[config.mk]
export PLATFORM = ihp-sg13g2
export DESIGN_NAME = ula_control_unit_flat
export DESIGN_NICKNAME = d
export VERILOG_FILES = /design/src/rtl/ula_control_unit_pkg.sv /design/src/rtl/ula_control_unit_if.sv /design/src/rtl/ula_control_unit_dec3to8.sv /design/src/rtl/ula_control_unit.sv /design/src/flat_wrapper.sv
export SDC_FILE = /design/constraint.sdc
export NUM_CORES = 1
export LEC_CHECK = 0
export ABC_AREA = 0
export BUFFER_PORTS_ARGS = -buffer_cell sg13g2_buf_1
export CAP_MARGIN = 20
export CORE_AREA = 17 17 80 83
export DETAILED_ROUTE_END_ITERATION = 8
export DIE_AREA = 0 0 97 100
export PLACE_DENSITY = 0.67
export SLEW_MARGIN = 20
export SYNTH_ARGS = -nofsm -noshare
export SYNTH_HDL_FRONTEND = slang
export SYNTH_SLANG_ARGS = --single-unit
[constraint.sdc]
create_clock -name clock -period 0.99 [get_ports clock]
set_input_delay 0 -clock clock [delete_from_list [all_inputs] [get_ports clock]]
set_output_delay 0 -clock clock [all_outputs]
set_load 0.01 [all_outputs]
[src/rtl/ula_control_unit_pkg.sv]
// Shared constants for the ULA control unit: opcodes, ULA selects, IR fields, states.
// The TRAP state only exists when CU_ILLEGAL_TRAP_EN is defined.
package cu_pkg;
   localparam int NREGS = 8;
   localparam int IRW   = 9;

   // IR layout, MSB first: opcode | Rx | Ry
   localparam int OP_HI = 8;
   localparam int OP_LO = 6;
   localparam int RX_HI = 5;
   localparam int RX_LO = 3;
   localparam int RY_HI = 2;
   localparam int RY_LO = 0;

   localparam logic [2:0] OP_MV   = 3'b000;
   localparam logic [2:0] OP_MVI  = 3'b001;
   localparam logic [2:0] OP_ADD  = 3'b010;
   localparam logic [2:0] OP_SUB  = 3'b011;
   localparam logic [2:0] OP_NAND = 3'b100;
   localparam logic [2:0] OP_OUT  = 3'b101;

   localparam logic [2:0] ULA_ADD  = 3'b000;
   localparam logic [2:0] ULA_SUB  = 3'b001;
   localparam logic [2:0] ULA_NAND = 3'b010;
   localparam logic [2:0] ULA_OUT  = 3'b100;

`ifdef CU_ILLEGAL_TRAP_EN
   typedef enum logic [2:0] {
      S_IDLE = 3'd0,
      S_T1   = 3'd1,
      S_T2   = 3'd2,
      S_T3   = 3'd3,
      S_TRAP = 3'd4
   } state_t;
`else
   typedef enum logic [1:0] {
      S_IDLE = 2'd0,
      S_T1   = 2'd1,
      S_T2   = 2'd2,
      S_T3   = 2'd3
   } state_t;
`endif
endpackage

[src/rtl/ula_control_unit_if.sv]
// Control-unit <-> instruction source / datapath signal bundle.
// master = control unit side, slave = datapath / stimulus side.
interface ula_control_unit_if;
   import cu_pkg::*;

   logic             Run;
   logic [IRW-1:0]   DIN;
   logic             IRin;
   logic [NREGS-1:0] Rin;
   logic [NREGS-1:0] Rout;
   logic             DINout;
   logic             Ain;
   logic             Gin;
   logic             Gout;
   logic             OUTin;
   logic [2:0]       OpSelect;
   logic             Done;
   logic             Illegal;

   modport master (
      input  Run, DIN,
      output IRin, Rin, Rout, DINout, Ain, Gin, Gout, OUTin, OpSelect, Done, Illegal
   );

   modport slave (
      output Run, DIN,
      input  IRin, Rin, Rout, DINout, Ain, Gin, Gout, OUTin, OpSelect, Done, Illegal
   );
endinterface

[src/rtl/ula_control_unit_dec3to8.sv]
// 3-to-8 one-hot decoder with enable; all-zero output when disabled.
module dec3to8 (
   input  logic       en_i,
   input  logic [2:0] sel_i,
   output logic [7:0] onehot_o
);
   always_comb begin
      onehot_o = '0;
      if (en_i) onehot_o[sel_i] = 1'b1;
   end
endmodule

[src/rtl/ula_control_unit.sv]
// Multicycle control FSM for the ULA datapath: IDLE -> T1 [-> T2 -> T3] -> IDLE, one-cycle Done.
// Optional CU_ILLEGAL_TRAP_EN: opcodes 110/111 lock into TRAP (Illegal=1) until resetn.
module ula_control_unit
   import cu_pkg::*;
(
   input  logic               clock,
   input  logic               resetn,
   ula_control_unit_if.master bus
);
   state_t         state_q, state_d;
   logic [IRW-1:0] ir_q, ir_d;
   logic [2:0]     op, rx, ry, rout_sel;
   logic           rin_en, rout_en;
   logic           dinout, ain, gin, gout, outin, done, illegal;
   logic [2:0]     opsel;

   assign op = ir_q[OP_HI:OP_LO];
   assign rx = ir_q[RX_HI:RX_LO];
   assign ry = ir_q[RY_HI:RY_LO];

   always_ff @(posedge clock or negedge resetn) begin
      if (!resetn) begin
         state_q <= S_IDLE;
         ir_q    <= '0;
      end else begin
         state_q <= state_d;
         ir_q    <= ir_d;
      end
   end

   always_comb begin
      state_d  = state_q;
      ir_d     = ir_q;
      rin_en   = 1'b0;
      rout_en  = 1'b0;
      rout_sel = rx;
      dinout   = 1'b0;
      ain      = 1'b0;
      gin      = 1'b0;
      gout     = 1'b0;
      outin    = 1'b0;
      done     = 1'b0;
      illegal  = 1'b0;
      opsel    = ULA_ADD;
      case (state_q)
         S_IDLE: begin
            if (bus.Run) begin
               ir_d    = bus.DIN;
               state_d = S_T1;
            end
         end
         S_T1: begin
            state_d = S_IDLE;
            case (op)
               OP_MV: begin
                  rout_en  = 1'b1;
                  rout_sel = ry;
                  rin_en   = 1'b1;
                  done     = 1'b1;
               end
               OP_MVI: begin
                  dinout = 1'b1;
                  rin_en = 1'b1;
                  done   = 1'b1;
               end
               OP_ADD, OP_SUB, OP_NAND, OP_OUT: begin
                  rout_en = 1'b1;
                  ain     = 1'b1;
                  state_d = S_T2;
               end
               default: begin
`ifdef CU_ILLEGAL_TRAP_EN
                  state_d = S_TRAP;
`else
                  done = 1'b1;
`endif
               end
            endcase
         end
         S_T2: begin
            gin     = 1'b1;
            state_d = S_T3;
            // out passes A through the ULA, so nothing drives the bus this step
            if (op == OP_OUT) begin
               opsel = ULA_OUT;
            end else begin
               rout_en  = 1'b1;
               rout_sel = ry;
               case (op)
                  OP_SUB:  opsel = ULA_SUB;
                  OP_NAND: opsel = ULA_NAND;
                  default: opsel = ULA_ADD;
               endcase
            end
         end
         S_T3: begin
            gout    = 1'b1;
            done    = 1'b1;
            state_d = S_IDLE;
            if (op == OP_OUT) outin  = 1'b1;
            else              rin_en = 1'b1;
         end
`ifdef CU_ILLEGAL_TRAP_EN
         S_TRAP: begin
            illegal = 1'b1;
         end
`endif
         default: state_d = S_IDLE;
      endcase
   end

   dec3to8 u_rin_dec (
      .en_i     (rin_en),
      .sel_i    (rx),
      .onehot_o (bus.Rin)
   );

   dec3to8 u_rout_dec (
      .en_i     (rout_en),
      .sel_i    (rout_sel),
      .onehot_o (bus.Rout)
   );

   // Gated by resetn so every output reads 0 while reset is held.
   assign bus.IRin     = (state_q == S_IDLE) && bus.Run && resetn;
   assign bus.DINout   = dinout;
   assign bus.Ain      = ain;
   assign bus.Gin      = gin;
   assign bus.Gout     = gout;
   assign bus.OUTin    = outin;
   assign bus.OpSelect = opsel;
   assign bus.Done     = done;
`ifdef CU_ILLEGAL_TRAP_EN
   assign bus.Illegal  = illegal;
`else
   assign bus.Illegal  = 1'b0;
`endif
endmodule

[src/flat_wrapper.sv]
// flat-port wrapper written by rule: the top's interface ports become plain ports
module ula_control_unit_flat import cu_pkg::*;
  (clock, resetn, bus_Run, bus_DIN, bus_IRin, bus_Rin, bus_Rout, bus_DINout, bus_Ain, bus_Gin, bus_Gout, bus_OUTin, bus_OpSelect, bus_Done, bus_Illegal);
  ula_control_unit_if bus_i ();
  input  logic clock;
  input  logic resetn;
  input wire logic [$bits(bus_i.Run)-1:0] bus_Run;
  input wire logic [$bits(bus_i.DIN)-1:0] bus_DIN;
  output wire logic [$bits(bus_i.IRin)-1:0] bus_IRin;
  output wire logic [$bits(bus_i.Rin)-1:0] bus_Rin;
  output wire logic [$bits(bus_i.Rout)-1:0] bus_Rout;
  output wire logic [$bits(bus_i.DINout)-1:0] bus_DINout;
  output wire logic [$bits(bus_i.Ain)-1:0] bus_Ain;
  output wire logic [$bits(bus_i.Gin)-1:0] bus_Gin;
  output wire logic [$bits(bus_i.Gout)-1:0] bus_Gout;
  output wire logic [$bits(bus_i.OUTin)-1:0] bus_OUTin;
  output wire logic [$bits(bus_i.OpSelect)-1:0] bus_OpSelect;
  output wire logic [$bits(bus_i.Done)-1:0] bus_Done;
  output wire logic [$bits(bus_i.Illegal)-1:0] bus_Illegal;
  assign bus_i.Run = bus_Run;
  assign bus_i.DIN = bus_DIN;
  assign bus_IRin = bus_i.IRin;
  assign bus_Rin = bus_i.Rin;
  assign bus_Rout = bus_i.Rout;
  assign bus_DINout = bus_i.DINout;
  assign bus_Ain = bus_i.Ain;
  assign bus_Gin = bus_i.Gin;
  assign bus_Gout = bus_i.Gout;
  assign bus_OUTin = bus_i.OUTin;
  assign bus_OpSelect = bus_i.OpSelect;
  assign bus_Done = bus_i.Done;
  assign bus_Illegal = bus_i.Illegal;
  ula_control_unit u_core (.clock(clock), .resetn(resetn), .bus(bus_i));
endmodule
Word level (Yosys, flattened, before mapping)
Index checks and enable logic that the tools add are counted.

operators by class
  order comparisons = 4
  eq/ne operators = 9
  muxes and demuxes = 30
  reduce and logical (&&, ||, !) cells = 10

operator list
  kind                number
  $mux 8              2
  $mux 1              14
  $mux 3              4
  $lt 3x4->1 const B  2
  $pmux 2 s4          1
  $demux 1 s3         2
  $eq 3x2->1 const B  2
  $eq 3x3->1 const B  2
  $ge 3x1->1 const B  2
  $pmux 1 s2          3
  $pmux 3 s2          1
  $reduce_or 5->1     1
  $eq 2x2->1 const B  2
  $logic_and 1x1->1   4
  $mux 2              2
  $pmux 2 s2          1
  $reduce_or 4->1     1
  $eq 3x1->1 const B  1
  $logic_not 3->1     1
  $eq 2x1->1 const B  1
  $logic_not 2->1     1
  $ne 2x2->1 const B  1
  $reduce_and 2->1    1
  $reduce_or 2->1     1

storage, ports and cells
  register bits after elaboration = 11
  bits of input ports = 12
  logic and storage cells = 55

Depth between registers and ports, before layout
Gate-level depths: netlist (run 1).

  depth after elaboration = 8
  gate-level depth with buffers = 5
  gate-level depth less buffers = 4

Modules after synthesis
From an unflattened synthesis (run 1), not the netlist that was laid out.

unflattened totals
  cells, all modules = 95
  area total of the unflattened synthesis = 1440.6 µm²

modules (own cells, without submodules)
  module            instances  cells an instance  area an instance (µm²)  seq. area each (µm²)
  ula_control_unit  1          69                 1201.1                  538.9
  dec3to8           2          13                 119.8                   0.0

Worst setup path before layout (run 1)
OpenSTA, ideal clock, no wires.

  kind = register to register
  from = register u_core.state_q[0]
  to = register u_core.ir_q[8]
  arrival = 0.733 ns
  data required time = 0.867 ns
  slack = 0.134 ns
  cell stages (with the launch flop) = 4
  period minus slack after synthesis = 0.856 ns
  cell sequence = dfrbpq_1 nor3_1 buf_2 mux2_2

on the way
  word-level cells in the longest chain between the ends = 2

RTL lines
  item                               line                    text
  from (decl)                        ula_control_unit.sv:10  state_t state_q, state_d;
  from (signal assigned)             ula_control_unit.sv:26  state_q <= state_d;
  $logic_not 2->1                    ula_control_unit.sv:45  case (state_q)
  $reduce_and 2->1 (no source line)  -
  to (signal assigned)               ula_control_unit.sv:27  ir_q <= ir_d;
  to (decl)                          ula_control_unit.sv:11  logic [IRW-1:0] ir_q, ir_d;

No other way between the ends.
A chain may end at the register's enable or synchronous reset.

Worst setup path in the final report (run 1)
  from = register u_core.state_q[1]
  to = output port bus_Rout[4]

on the way
  word-level cells in the longest chain between the ends = 7

RTL lines
  item                                                            line                           text
  $eq 2x2->1 or $eq 2x1->1 (tied branches)                        ula_control_unit.sv:45
  $pmux 3 s2                                                      ula_control_unit.sv:45
  $lt 3x4->1 (implied by the code) or $ge 3x1->1 (tied branches)  ula_control_unit_dec3to8.sv:9  if (en_i) onehot_o[sel_i] = 1'b1;
  $logic_and 1x1->1 (implied by the code)                         ula_control_unit_dec3to8.sv:9
  $mux 1 (implied by the code)                                    ula_control_unit_dec3to8.sv:9
  $demux 1 s3                                                     ula_control_unit_dec3to8.sv:9
  $mux 8 (*)                                                      ula_control_unit_dec3to8.sv:9
  to (decl)                                                       flat_wrapper.sv:11             output wire logic [$bits(bus_i.Rout)-1:0] bus_Rout;

Every way passes the cells marked *; elsewhere a longest branch is shown, timed or not.

==> summary.md, run 1 <==
| Metric | Value |
|---|---|
| Total Routing Usage GR | `0.0493` |
| Final ANT Viol Nets | `0` |
| CTS tree | `built` |
| CTS Buf Count | `3` |
| Combinational family with the most area after synthesis | `simple AND/OR/NAND/NOR gates` |
| YS warnings | `1` |
| Switching power | `0.836 mW` |
| Sequential area share after synthesis | `0.391` |
| Clock Power Share | `0.066` |
| CTS Root Cell | `buf_2` |
| Total Wirelength | `about 3300 um` |
| Initial antenna violation count | `0` |
| Cell area after layout | `1840 um2` |
| WL Metal3 | `1530 um` |
| Synthesized cell area | `between 1000 and 1500 um2` |
| Internal reg-to-reg setup slack | `0 ns` |
| Worst Hold End | `u_core.ir_q[0]$_DFFE_PN0P_` |
| Post-synth top area cell | `dfrbpq_1` |
| RSZ-0062 raised after global routing | `true` |
| Worst-Skew Late Latency | `0.17 ns` |
| Setup WS post-layout | `-0.0691 ns` |
| Clk pin slew, worst setup/hold paths | `~0.07 ns` |
| Synth area leaders | `dfrbpq_1, mux2_1, o21ai_1, nor2_1, nand2_1` |
| Total gr overflow | `0` |
| Die Area | `9700 um2` |
| Via-to-Cell Ratio | `5.29` |
| Leak pwr | `approximately 130 nW` |
| Fraction of layout cells with a size suffix above 1 | `0.253` |
| Critical path type | `reg -> out` |
| # DRC | `0` |
| Setup Skew | `roughly 0.0042 ns` |
| Die Width | `approximately 97 um` |
| Critical path capture point type | `output port` |
| Layout area overhead | `33.6%` |
| Synthesized area per cell | `about 15 um2` |
| VDD IR-drop max | `8270 uV` |
| Fmax | `about 0.94 GHz` |
| WL Metal2 | `roughly 1700 um` |
| Synth unique cells | `26` |
| First-pass GRT wire length | `5050 um` |
| Final Net Count | `163` |
| Vias in the first global route | `roughly 800` |
| Cell Area, Placed | `1650 um2` |
| Crit Path Max Fanout | `5` |
| Diode count | `0` |
| Synth Register Bits | `11` |
| Power density cells | `between 1000 and 1500 nW/um2` |
| Sw Ratio | `0.353` |
| Detailed Route Iter0 Violations | `57` |
| TNS Setup | `-0.444 ns` |
| Internal power | `between 1.5 and 2 mW` |
| Cells on worst reg2reg path | `5` |
| Drt pass-1 iters | `3` |
| Count of clock tree sinks | `11` |
| Well Taps | `0` |
| Metal4 WL | `about 46 um` |
| Syn Inst Count | `a little over 90` |
| Min-delay src | `bus_DIN[0]` |
| Status | `finished, violations left` |
| Vias | `793` |
| Compound-Gate Fraction of Synth Area | `0.108` |
| Simple-Gate Fraction of Synth Area | `0.314` |
| Slew Limit Fails | `0` |
| Total power | `~2.4 mW` |
| Worst Max-Slew Pin Slew | `0.226 ns` |
| Worst relative slew slack | `0.910` |
| Worst EP arrival | `approximately 1.1 ns` |
| Post-synthesis xor/xnor area fraction | `0.0105` |
| Port bufs | `37` |
| Drt wl/cell | `roughly 22 um` |
| Die span in y | `around 100 um` |
| Cells after DPL | `around 140` |
| Endpoints failing setup | `11` |
| Worst min path class | `in -> reg` |
| Clock buffer depth | `2` |
| Seq pwr share | `0.469` |
| Final worst path period share | `1.07` |
| Max-fanout violation count | `0` |
| RR Startpoint | `u_core.state_q[1]$_DFFE_PN0P_` |
| Reg-to-reg endpoint | `u_core.ir_q[8]$_DFFE_PN0P_` |
| H-tree level count | `1` |
| GPL Wtd Cong | `roughly 0.58` |
| Most common cell after layout, fill and taps aside | `buf_1` |
| Cell row count | `16` |
| Critical Path RT | `~1 ns` |
| Mux cell area share after synthesis | `0.107` |
| I/O pin count | `39` |
| Comb power frac | `0.465` |
| Final worst path period need | `approximately 1.1 ns` |
| Yosys top cell area share | `0.391` |
| Detailed placer's ending HPWL | `2630 um` |
| Worst setup SP type | `register` |
| Most frequent cells in the layout | `buf_1, buf_2, o21ai_1` |
| Core box area | `~3800 um2` |
| Worst hold stages | `2` |
| Mapped Nets | `105` |
| Ys flop type | `dfrbpq_1` |
| Largest net degree at the start of global routing | `9` |
| Max-Cap Viols | `0` |
| Finished Layout Cells | `150` |
| Starting density of the core | `0.365` |
| Violated checks | `negative setup slack` |
| Final hold viol count | `0` |
[worst max-delay path, stage by stage (launching register included)]
cell and delay (ns):
dfrbpq_2 0.21, nand2b_2 0.13, nor4_2 0.13, o21ai_1 0.16
o21ai_1 0.14, buf_2 0.12
[state kept, by name, summed over array words and instances, names as in the netlist]
register,flops
u_core.state_q,2
u_core.ir_q,9
[metal layers]
layer / share of wire / up-vias / track usage
Metal3: 0.46 / 4 / 0.0744
Metal1: - / 433 / -
Metal2: 0.52 / 356 / 0.131
Metal5: 0 / - / 0
Metal4: 0.014 / 0 / 0
[cell usage after synthesis (2+ instances only)]
cell type and count:
nand2_1 9, nor2_1 10, and2_1 2, nand3_1 4
a21oi_1 2, nor3_1 4, nor2b_1 5, nand2b_1 7
inv_1 5, o21ai_1 13, dfrbpq_1 11, mux2_1 7
[through the flow]
stage / utilization / hold WS (ns) / setup slack [ns]
floorplan: - / 0.0707 / 0.134
global placement: 0.436 / 0.157 / 0.0803
detailed placement: 0.436 / 0.167 / 0.0743
CTS: 0.472 / 0.00900 / -0.0477
global route: 0.488 / 0.000686 / -0.176
finish: 0.488 / 0.0157 / -0.0691
[kinds of logic after synthesis]
kind of cell	Yosys count
AO/OA/AOI/OAI	16
flip-flops	11
XOR/XNOR	1
other	1
buffers and inverters	8
AND/OR/NAND/NOR	48
multiplexers	8
[cell type report]
cell class | instances | area (um2)
Sequential cell | 11 | 546
Timing Repair Buffer | 56 | 474
Fill cell | 235 | 1930
Tie cell | 1 | 7.26
Clock buffer | 3 | 27.2
Inverter | 5 | 27.2
Clock inverter | 1 | 5.44
Multi-Input combinational cell | 73 | 755
[power groups by stage]
| stage | clock, mW | combinational [mW] | sequential, mW |
|---|---|---|---|
| global placement | 0 | 0.941 | 1.09 |
| finish | 0.156 | 1.10 | 1.11 |
| detailed placement | 0 | 0.953 | 1.10 |
| CTS | 0.162 | 1.06 | 1.10 |
| global route | 0.183 | 1.21 | 1.13 |
| floorplan | 0 | 0.751 | 1.06 |
[how the worst max path moves through the flow]
stage | from | endpoint | slack [ns] | depth (start not counted)
floorplan | u_core.state_q[0]$_DFFE_PN0P_ | u_core.ir_q[8]$_DFFE_PN0P_ | 0.13 | 3
global placement | u_core.state_q[1]$_DFFE_PN0P_ | u_core.ir_q[8]$_DFFE_PN0P_ | 0.08 | 3
detailed placement | u_core.state_q[1]$_DFFE_PN0P_ | u_core.ir_q[8]$_DFFE_PN0P_ | 0.07 | 3
CTS | u_core.state_q[1]$_DFFE_PN0P_ | bus_Rout[4] | -0.05 | 5
global route | u_core.state_q[1]$_DFFE_PN0P_ | bus_Rout[0] | -0.18 | 5
finish | u_core.state_q[1]$_DFFE_PN0P_ | bus_Rout[4] | -0.07 | 5
[repair_timing]
item,in CTS,in global routing
setup endpoints to repair,17,25
pin swaps,13,10
cloned,0,0
setup buffers,7,4
hold buffers,1,1
hold endpoints to repair,1,1
gates resized for setup,14,13
(Power assumes the default switching activity.)
==> inputs of run 2 (changes only) <==
Settings changed: BUFFER_PORTS_ARGS -buffer_cell sg13g2_buf_1 to not set, CTS_BUF_LIST set to sg13g2_buf_8, DONT_BUFFER_PORTS set to 1, PLACE_DENSITY 0.67 to 0.55.
==> run 2 against run 1 <==
Against the previous run:
- global-route usage fell by 0.27 points
- routed wire length decreased by 3.6%
- sequential share of layout area rose by 2.5 points
- largest power group unchanged
- first-iteration DRC count shrank 32%
- count of clock-buffer cells in the layout unchanged
- the flow now finishes without violations
- critical endpoint is now bus_Rout[1]
- clock power is 120% higher
- non-clock buffer count shrank 34
- highest routed layer unchanged
==> summary.md, run 2 (synthesis gave the netlist of run 1 again) <==
| Metric | Value |
|---|---|
| Worst min path class | `in -> reg` |
| Detailed placer's ending HPWL | `2450 um (-6.7%)` |
| Die Area | `9700 um2 (unchanged)` |
| Final worst path period need | `0.964 ns (-0.0954 ns)` |
| Final ANT Viol Nets | `0 (unchanged)` |
| Critical path capture point type | `output port` |
| Area occupied by multi-input gates | `789 um2 (+4.6%)` |
| # fillers | `233 (-0.85%)` |
| Endpoints failing setup | `0 (-11)` |
| CTS tree | `built` |
| Internal reg-to-reg setup slack | `0.05 ns (+0.05 ns)` |
| Detailed Route Iter0 Violations | `39 (-32%)` |
| Port bufs | `0 (-100%)` |
| Total Wirelength | `3180 um (-3.6%)` |
| Layout area overhead | `23.3%` |
| Vias in the first global route | `723 (-11%)` |
| Reg-to-reg endpoint | `u_core.ir_q[8]$_DFFE_PN0P_` |
| Critical path endpoint | `bus_Rout[1]` |
| Well Taps | `0 (unchanged)` |
| Cell row count | `16 (unchanged)` |
| Top flop regs | `u_core.ir_q x9, u_core.state_q x2` |
| Die span in y | `100 um (unchanged)` |
| Max-fanout violation count | `0 (unchanged)` |
| Cells on worst reg2reg path | `4 (-1)` |
| Most common cell after layout, fill and taps aside | `o21ai_1` |
| Worst EP arrival | `0.96 ns (-0.10 ns)` |
| Critical path type | `reg -> out` |
| Clock buffer depth | `2 (unchanged)` |
| Place WS | `0.0607 ns (-0.0136 ns)` |
| I/O pin count | `39 (unchanged)` |
| TNS Setup | `0 ns (+0.444 ns)` |
| Status | `finished clean` |
| Leak pwr | `139 nW (+7.8%)` |
| Most frequent cells in the layout | `o21ai_1, nand2_1, buf_1, dlygate4sd3_1` |
| Beginning of the critical path | `u_core.state_q[1]$_DFFE_PN0P_` |
| Initial antenna violation count | `0 (unchanged)` |
| RSZ-0062 raised after global routing | `true` |
| Power density cells | `1450 nW/um2 (+13%)` |
| H-tree level count | `1 (unchanged)` |
| Max-Cap Viols | `0 (unchanged)` |
| Via-to-Cell Ratio | `6.05 (+14%)` |
| Max reg flops | `9 (unchanged)` |
| Worst Max-Slew Pin Slew | `0.229 ns (+0.00276 ns)` |
| Clk pin slew, worst setup/hold paths | `0.03 ns (-0.04 ns)` |
| Critical Path RT | `0.99 ns (about the same)` |
| Worst-Skew Late Latency | `0.12 ns (-0.05 ns)` |
| Crit Path Max Fanout | `5 (unchanged)` |
| Worst setup SP type | `register` |
| Die Width | `97 um (unchanged)` |
| Final worst path period share | `0.973 (-0.0963)` |
| RR Startpoint | `u_core.state_q[1]$_DFFE_PN0P_` |
| Setup WS post-layout | `0.0263 ns (+0.0954 ns)` |
| Drt pass-1 iters | `4 (+1)` |
| Diode count | `0 (unchanged)` |
| Sequential Area | `546 um2 (unchanged)` |
| Fraction of layout cells with a size suffix above 1 | `0.250 (-0.00333)` |
| Slew Limit Fails | `0 (unchanged)` |
| Starting density of the core | `0.365 (unchanged)` |
| Count of clock tree sinks | `11 (unchanged)` |
| Register name with the most flops | `u_core.ir_q` |
| Vias | `702 (-11%)` |
| First-pass GRT wire length | `4700 um (-7.0%)` |
| Total Routing Usage GR | `0.0466 (-0.00267)` |
| Total gr overflow | `0 (unchanged)` |
| CTS Buf Count | `3 (unchanged)` |
| Setup Skew | `0.00133 ns (-0.00283 ns)` |
| GPL Wtd Cong | `0.477 (-17%)` |
| # DRC | `0 (unchanged)` |
| Largest net degree at the start of global routing | `12 (+3)` |
| Final Net Count | `129 (-21%)` |
| VDD IR-drop max | `11300 uV (+36%)` |
| Fmax | `1.04 GHz (+9.9%)` |
| Final hold viol count | `0 (unchanged)` |
| Core box area | `3770 um2 (unchanged)` |
| Worst relative slew slack | `0.909 (-0.00110)` |
| CTS Root Cell | `buf_8` |
| Drt wl/cell | `27.4 um (+25%)` |
## run 2: worst max-delay path, stage by stage, from the launching register on
cell	delay (ns)
dfrbpq_2	0.18
nand2b_2	0.11
buf_1	0.13
nor2_2	0.12
buf_1	0.10
nand3_1	0.08
o21ai_1	0.11
## run 2: timing repair
item	in CTS	in global routing
hold buffers	8	0
hold endpoints to repair	18	0
setup buffers	3	5
resized for setup	7	10
setup endpoints to repair	16	15
pin swaps	3	11
## run 2: worst min-delay path by stage
stage | slack [ns] | cells after the start | start | end
final | 0.01 | 1 | bus_DIN[3] | u_core.ir_q[3]$_DFFE_PN0P_
after global routing | 0.009 | 1 | bus_DIN[3] | u_core.ir_q[3]$_DFFE_PN0P_
after CTS | 0.003 | 1 | bus_DIN[3] | u_core.ir_q[3]$_DFFE_PN0P_
after detailed placement | 0.09 | 1 | resetn | bus_IRin
after global placement | 0.09 | 1 | resetn | bus_IRin
after floorplan | 0.07 | 1 | resetn | bus_IRin
## run 2: cell type report
class | count | share of cell area
Multi-Input combinational cell | 73 | 0.464
Sequential cell | 11 | 0.321
Tie cell | 1 | 0.00427
Clock inverter | 1 | 0.00320
Clock buffer | 3 | 0.0416
Timing Repair Buffer | 22 | 0.149
Inverter | 5 | 0.0160
## run 2: metrics by stage
step | std cells | utilization | power [mW] | hold WS [ns] | cell area (um2)
floorplan | 93 | - | 1.81 | 0.0707 | 1380
global placement | 95 | 0.359 | 1.92 | 0.0888 | 1360
detailed placement | 95 | 0.359 | 1.94 | 0.0867 | 1360
CTS | 110 | 0.429 | 2.37 | 0.00283 | 1620
global route | 116 | 0.450 | 2.62 | 0.00944 | 1700
finish | 116 | 0.450 | 2.46 | 0.0124 | 1700
## run 2: report_power, final
group / internal [mW] / switching, mW
logic: 0.484 / 0.524
clock network: 0.226 / 0.112
registers: 0.916 / 0.197
## run 2: metal layers
layer | GRT usage | up-vias | routed length (um)
Metal5 | 0 | - | 0
Metal4 | 0 | 0 | 139
Metal3 | 0.0627 | 16 | 1280
Metal2 | 0.135 | 320 | 1760
Metal1 | - | 366 | -
==> inputs of run 3 (changes only) <==
Settings changed: SETUP_SLACK_MARGIN set to 0.4.
==> run 3 against run 2 <==
Against the previous run:
- fmax up 3.4%
- sequential power about the same
- global-route usage up 0.35 points
- sequential share of layout area down 2.9 points
- non-clock buffer count up 8
- sequential cell count unchanged
- design area up 10%
- clock power about the same
- critical path depth down 1
- largest power group is now combinational logic
- clock skew about the same
- worst hold slack worse by 0.0072 ns
- combinational power up 28%
==> summary.md, run 3 (synthesis gave the netlist of run 1 again) <==
| Metric | Value |
|---|---|
| Status | `finished clean` |
| Final hold viol count | `0 (unchanged)` |
| Total gr overflow | `0 (unchanged)` |
| Layout area overhead | `35.9%` |
| Comb power frac | `0.470 (+0.060)` |
| Sw Ratio | `0.340 (+0.00163)` |
| Port bufs | `0 (unchanged)` |
| Worst setup SP type | `register` |
| Die Area | `9700 um2 (unchanged)` |
| Die span in y | `100 um (unchanged)` |
| Detailed Route Iter0 Violations | `37 (-5.1%)` |
| Worst Max-Slew Pin Slew | `0.241 ns (+0.0114 ns)` |
| Clk pin slew, worst setup/hold paths | `0.03 ns (about the same)` |
| Beginning of the critical path | `u_core.state_q[1]$_DFFE_PN0P_` |
| Min-delay src | `bus_DIN[0]` |
| Register name with the most flops | `u_core.ir_q` |
| Final worst path period need | `0.932 ns (-0.0312 ns)` |
| Worst min path class | `in -> reg` |
| Crit Path Max Fanout | `4 (-1)` |
| Internal power | `1.81 mW (+11%)` |
| Vias in the first global route | `724 (+0.14%)` |
| Metal4 WL | `38 um (-73%)` |
| Max-Cap Viols | `0 (unchanged)` |
| Total Wirelength | `3280 um (+3.1%)` |
| Largest net degree at the start of global routing | `12 (unchanged)` |
| Critical path type | `reg -> out` |
| Max reg flops | `9 (unchanged)` |
| Final ANT Viol Nets | `0 (unchanged)` |
| CTS tree | `built` |
| Fmax | `1.07 GHz (+3.4%)` |
| Worst-Skew Late Latency | `0.12 ns (about the same)` |
| Clock Power Share | `0.123 (-0.014)` |
| Final worst path period share | `0.942 (-0.0316)` |
| Final Net Count | `137 (+6.2%)` |
| Switching power | `0.931 mW (+12%)` |
| Drt pass-1 iters | `4 (unchanged)` |
| RR Startpoint | `u_core.state_q[0]$_DFFE_PN0P_` |
| Slew Limit Fails | `0 (unchanged)` |
| Clock buffer depth | `2 (unchanged)` |
| # DRC | `0 (unchanged)` |
| First-pass GRT wire length | `5010 um (+6.6%)` |
| Count of clock tree sinks | `11 (unchanged)` |
| Worst EP arrival | `0.93 ns (-0.03 ns)` |
| Starting density of the core | `0.365 (unchanged)` |
| Cell row count | `16 (unchanged)` |
| Endpoints failing setup | `0 (unchanged)` |
| Initial antenna violation count | `0 (unchanged)` |
| Core box area | `3770 um2 (unchanged)` |
| Vias | `703 (+0.14%)` |
| TNS Setup | `0 ns (unchanged)` |
| VDD IR-drop max | `15200 uV (+35%)` |
| Power density cells | `1460 nW/um2 (+0.97%)` |
| Worst relative slew slack | `0.904 (-0.00453)` |
| H-tree level count | `1 (unchanged)` |
| Seq pwr share | `0.407 (-0.046)` |
| Critical Path RT | `0.99 ns (about the same)` |
| Leak pwr | `131 nW (-6.2%)` |
| Minimum hold slack | `0.00525 ns (-0.00717 ns)` |
| Max-fanout violation count | `0 (unchanged)` |
| Die Width | `97 um (unchanged)` |
| CTS Buf Count | `3 (unchanged)` |
| Critical path capture point type | `output port` |
| Most frequent cells in the layout | `o21ai_1, buf_2, nor2_2` |
| Total power | `2.74 mW (+11%)` |
| Fraction of layout cells with a size suffix above 1 | `0.435 (+0.185)` |
| CTS Root Cell | `buf_8` |
| Well Taps | `0 (unchanged)` |
| Via-to-Cell Ratio | `5.67 (-6.3%)` |
| WL Metal3 | `1550 um (+22%)` |
| Most common cell after layout, fill and taps aside | `o21ai_1` |
| Detailed placer's ending HPWL | `2410 um (-1.7%)` |
| Max layer used | `Metal4` |
| Total Routing Usage GR | `0.0500 (+0.00345)` |
| RSZ-0062 raised after global routing | `true` |
| Top flop regs | `u_core.ir_q x9, u_core.state_q x2` |
| I/O pin count | `39 (unchanged)` |
| GPL Wtd Cong | `0.501 (+5.0%)` |
| Diode count | `0 (unchanged)` |
| WL Metal2 | `1690 um (-4.3%)` |
| Drt wl/cell | `26.4 um (-3.6%)` |
| Setup Skew | `0.000984 ns (-0.000350 ns)` |
## run 3: cell types whose count changed in the layout (fill, tap and decap cells not counted), moves of 3 or more
cell | previous run | this run
nor2_1 | 4 | 1
nor3_2 | 1 | 5
nand2_1 | 9 | 6
nor3_1 | 4 | 0
buf_8 | 3 | 7
buf_2 | 4 | 11
nand2_2 | 0 | 3
nor2_2 | 7 | 10
## run 3: power by group through the flow
stage	Sequential [mW]	Combinational (mW)	Clock, mW
floorplan	1.08	0.791	0
global placement	1.15	0.840	0
detailed placement	1.15	0.849	0
CTS	1.11	1.15	0.346
global route	1.15	1.41	0.368
finish	1.11	1.29	0.338
## run 3: path summary, 6_finish.rpt
kind	to	slack, ns	depth (start not counted)
min in group asynchronous	u_core.ir_q[3]$_DFFE_PN0P_	0.44	1
min	u_core.ir_q[0]$_DFFE_PN0P_	0.005	1
max reg2reg	u_core.ir_q[8]$_DFFE_PN0P_	0.12	5
max	bus_Rout[5]	0.06	5
max in group asynchronous	u_core.state_q[1]$_DFFE_PN0P_	0.42	2
min reg2reg	u_core.ir_q[1]$_DFFE_PN0P_	0.32	2
## run 3: per-stage QoR
stage	area [um2]	setup WS (ns)	instances	utilization
after floorplan	1430	0.245	93	-
after global placement	1410	0.178	97	0.374
after detailed placement	1410	0.161	97	0.374
after CTS	1770	0.0306	119	0.468
after global routing	1870	-0.0311	124	0.497
final	1870	0.0575	124	0.497
## run 3: final cells by class
class	instances	area [um2]
Inverter	5	34.5
Tie cell	1	7.26
Clock inverter	1	5.44
Clock buffer	3	70.8
Fill cell	229	1900
Multi-Input combinational cell	73	836
Sequential cell	11	548
Timing Repair Buffer	30	372
## run 3: critical path, cell delays in order, from the launching register on
cell and delay [ns]:
dfrbpq_2 0.19, buf_2 0.08, nand2b_1 0.09, a21oi_2 0.09, o21ai_1 0.15, o21ai_1 0.21
## run 3: metal layers
metal | vias up | GRT usage
Metal3 | 6 | 0.0760
Metal4 | 0 | 0
Metal5 | - | 0
Metal2 | 314 | 0.133
Metal1 | 383 | -
## run 3: timing repair
action	in CTS	in global routing
pin swaps	11	12
hold endpoints to repair	15	1
hold buffers	5	1
endpoints found under the setup margin	35	44
gates resized for setup	20	18
gates cloned	0	0
setup buffers	13	3
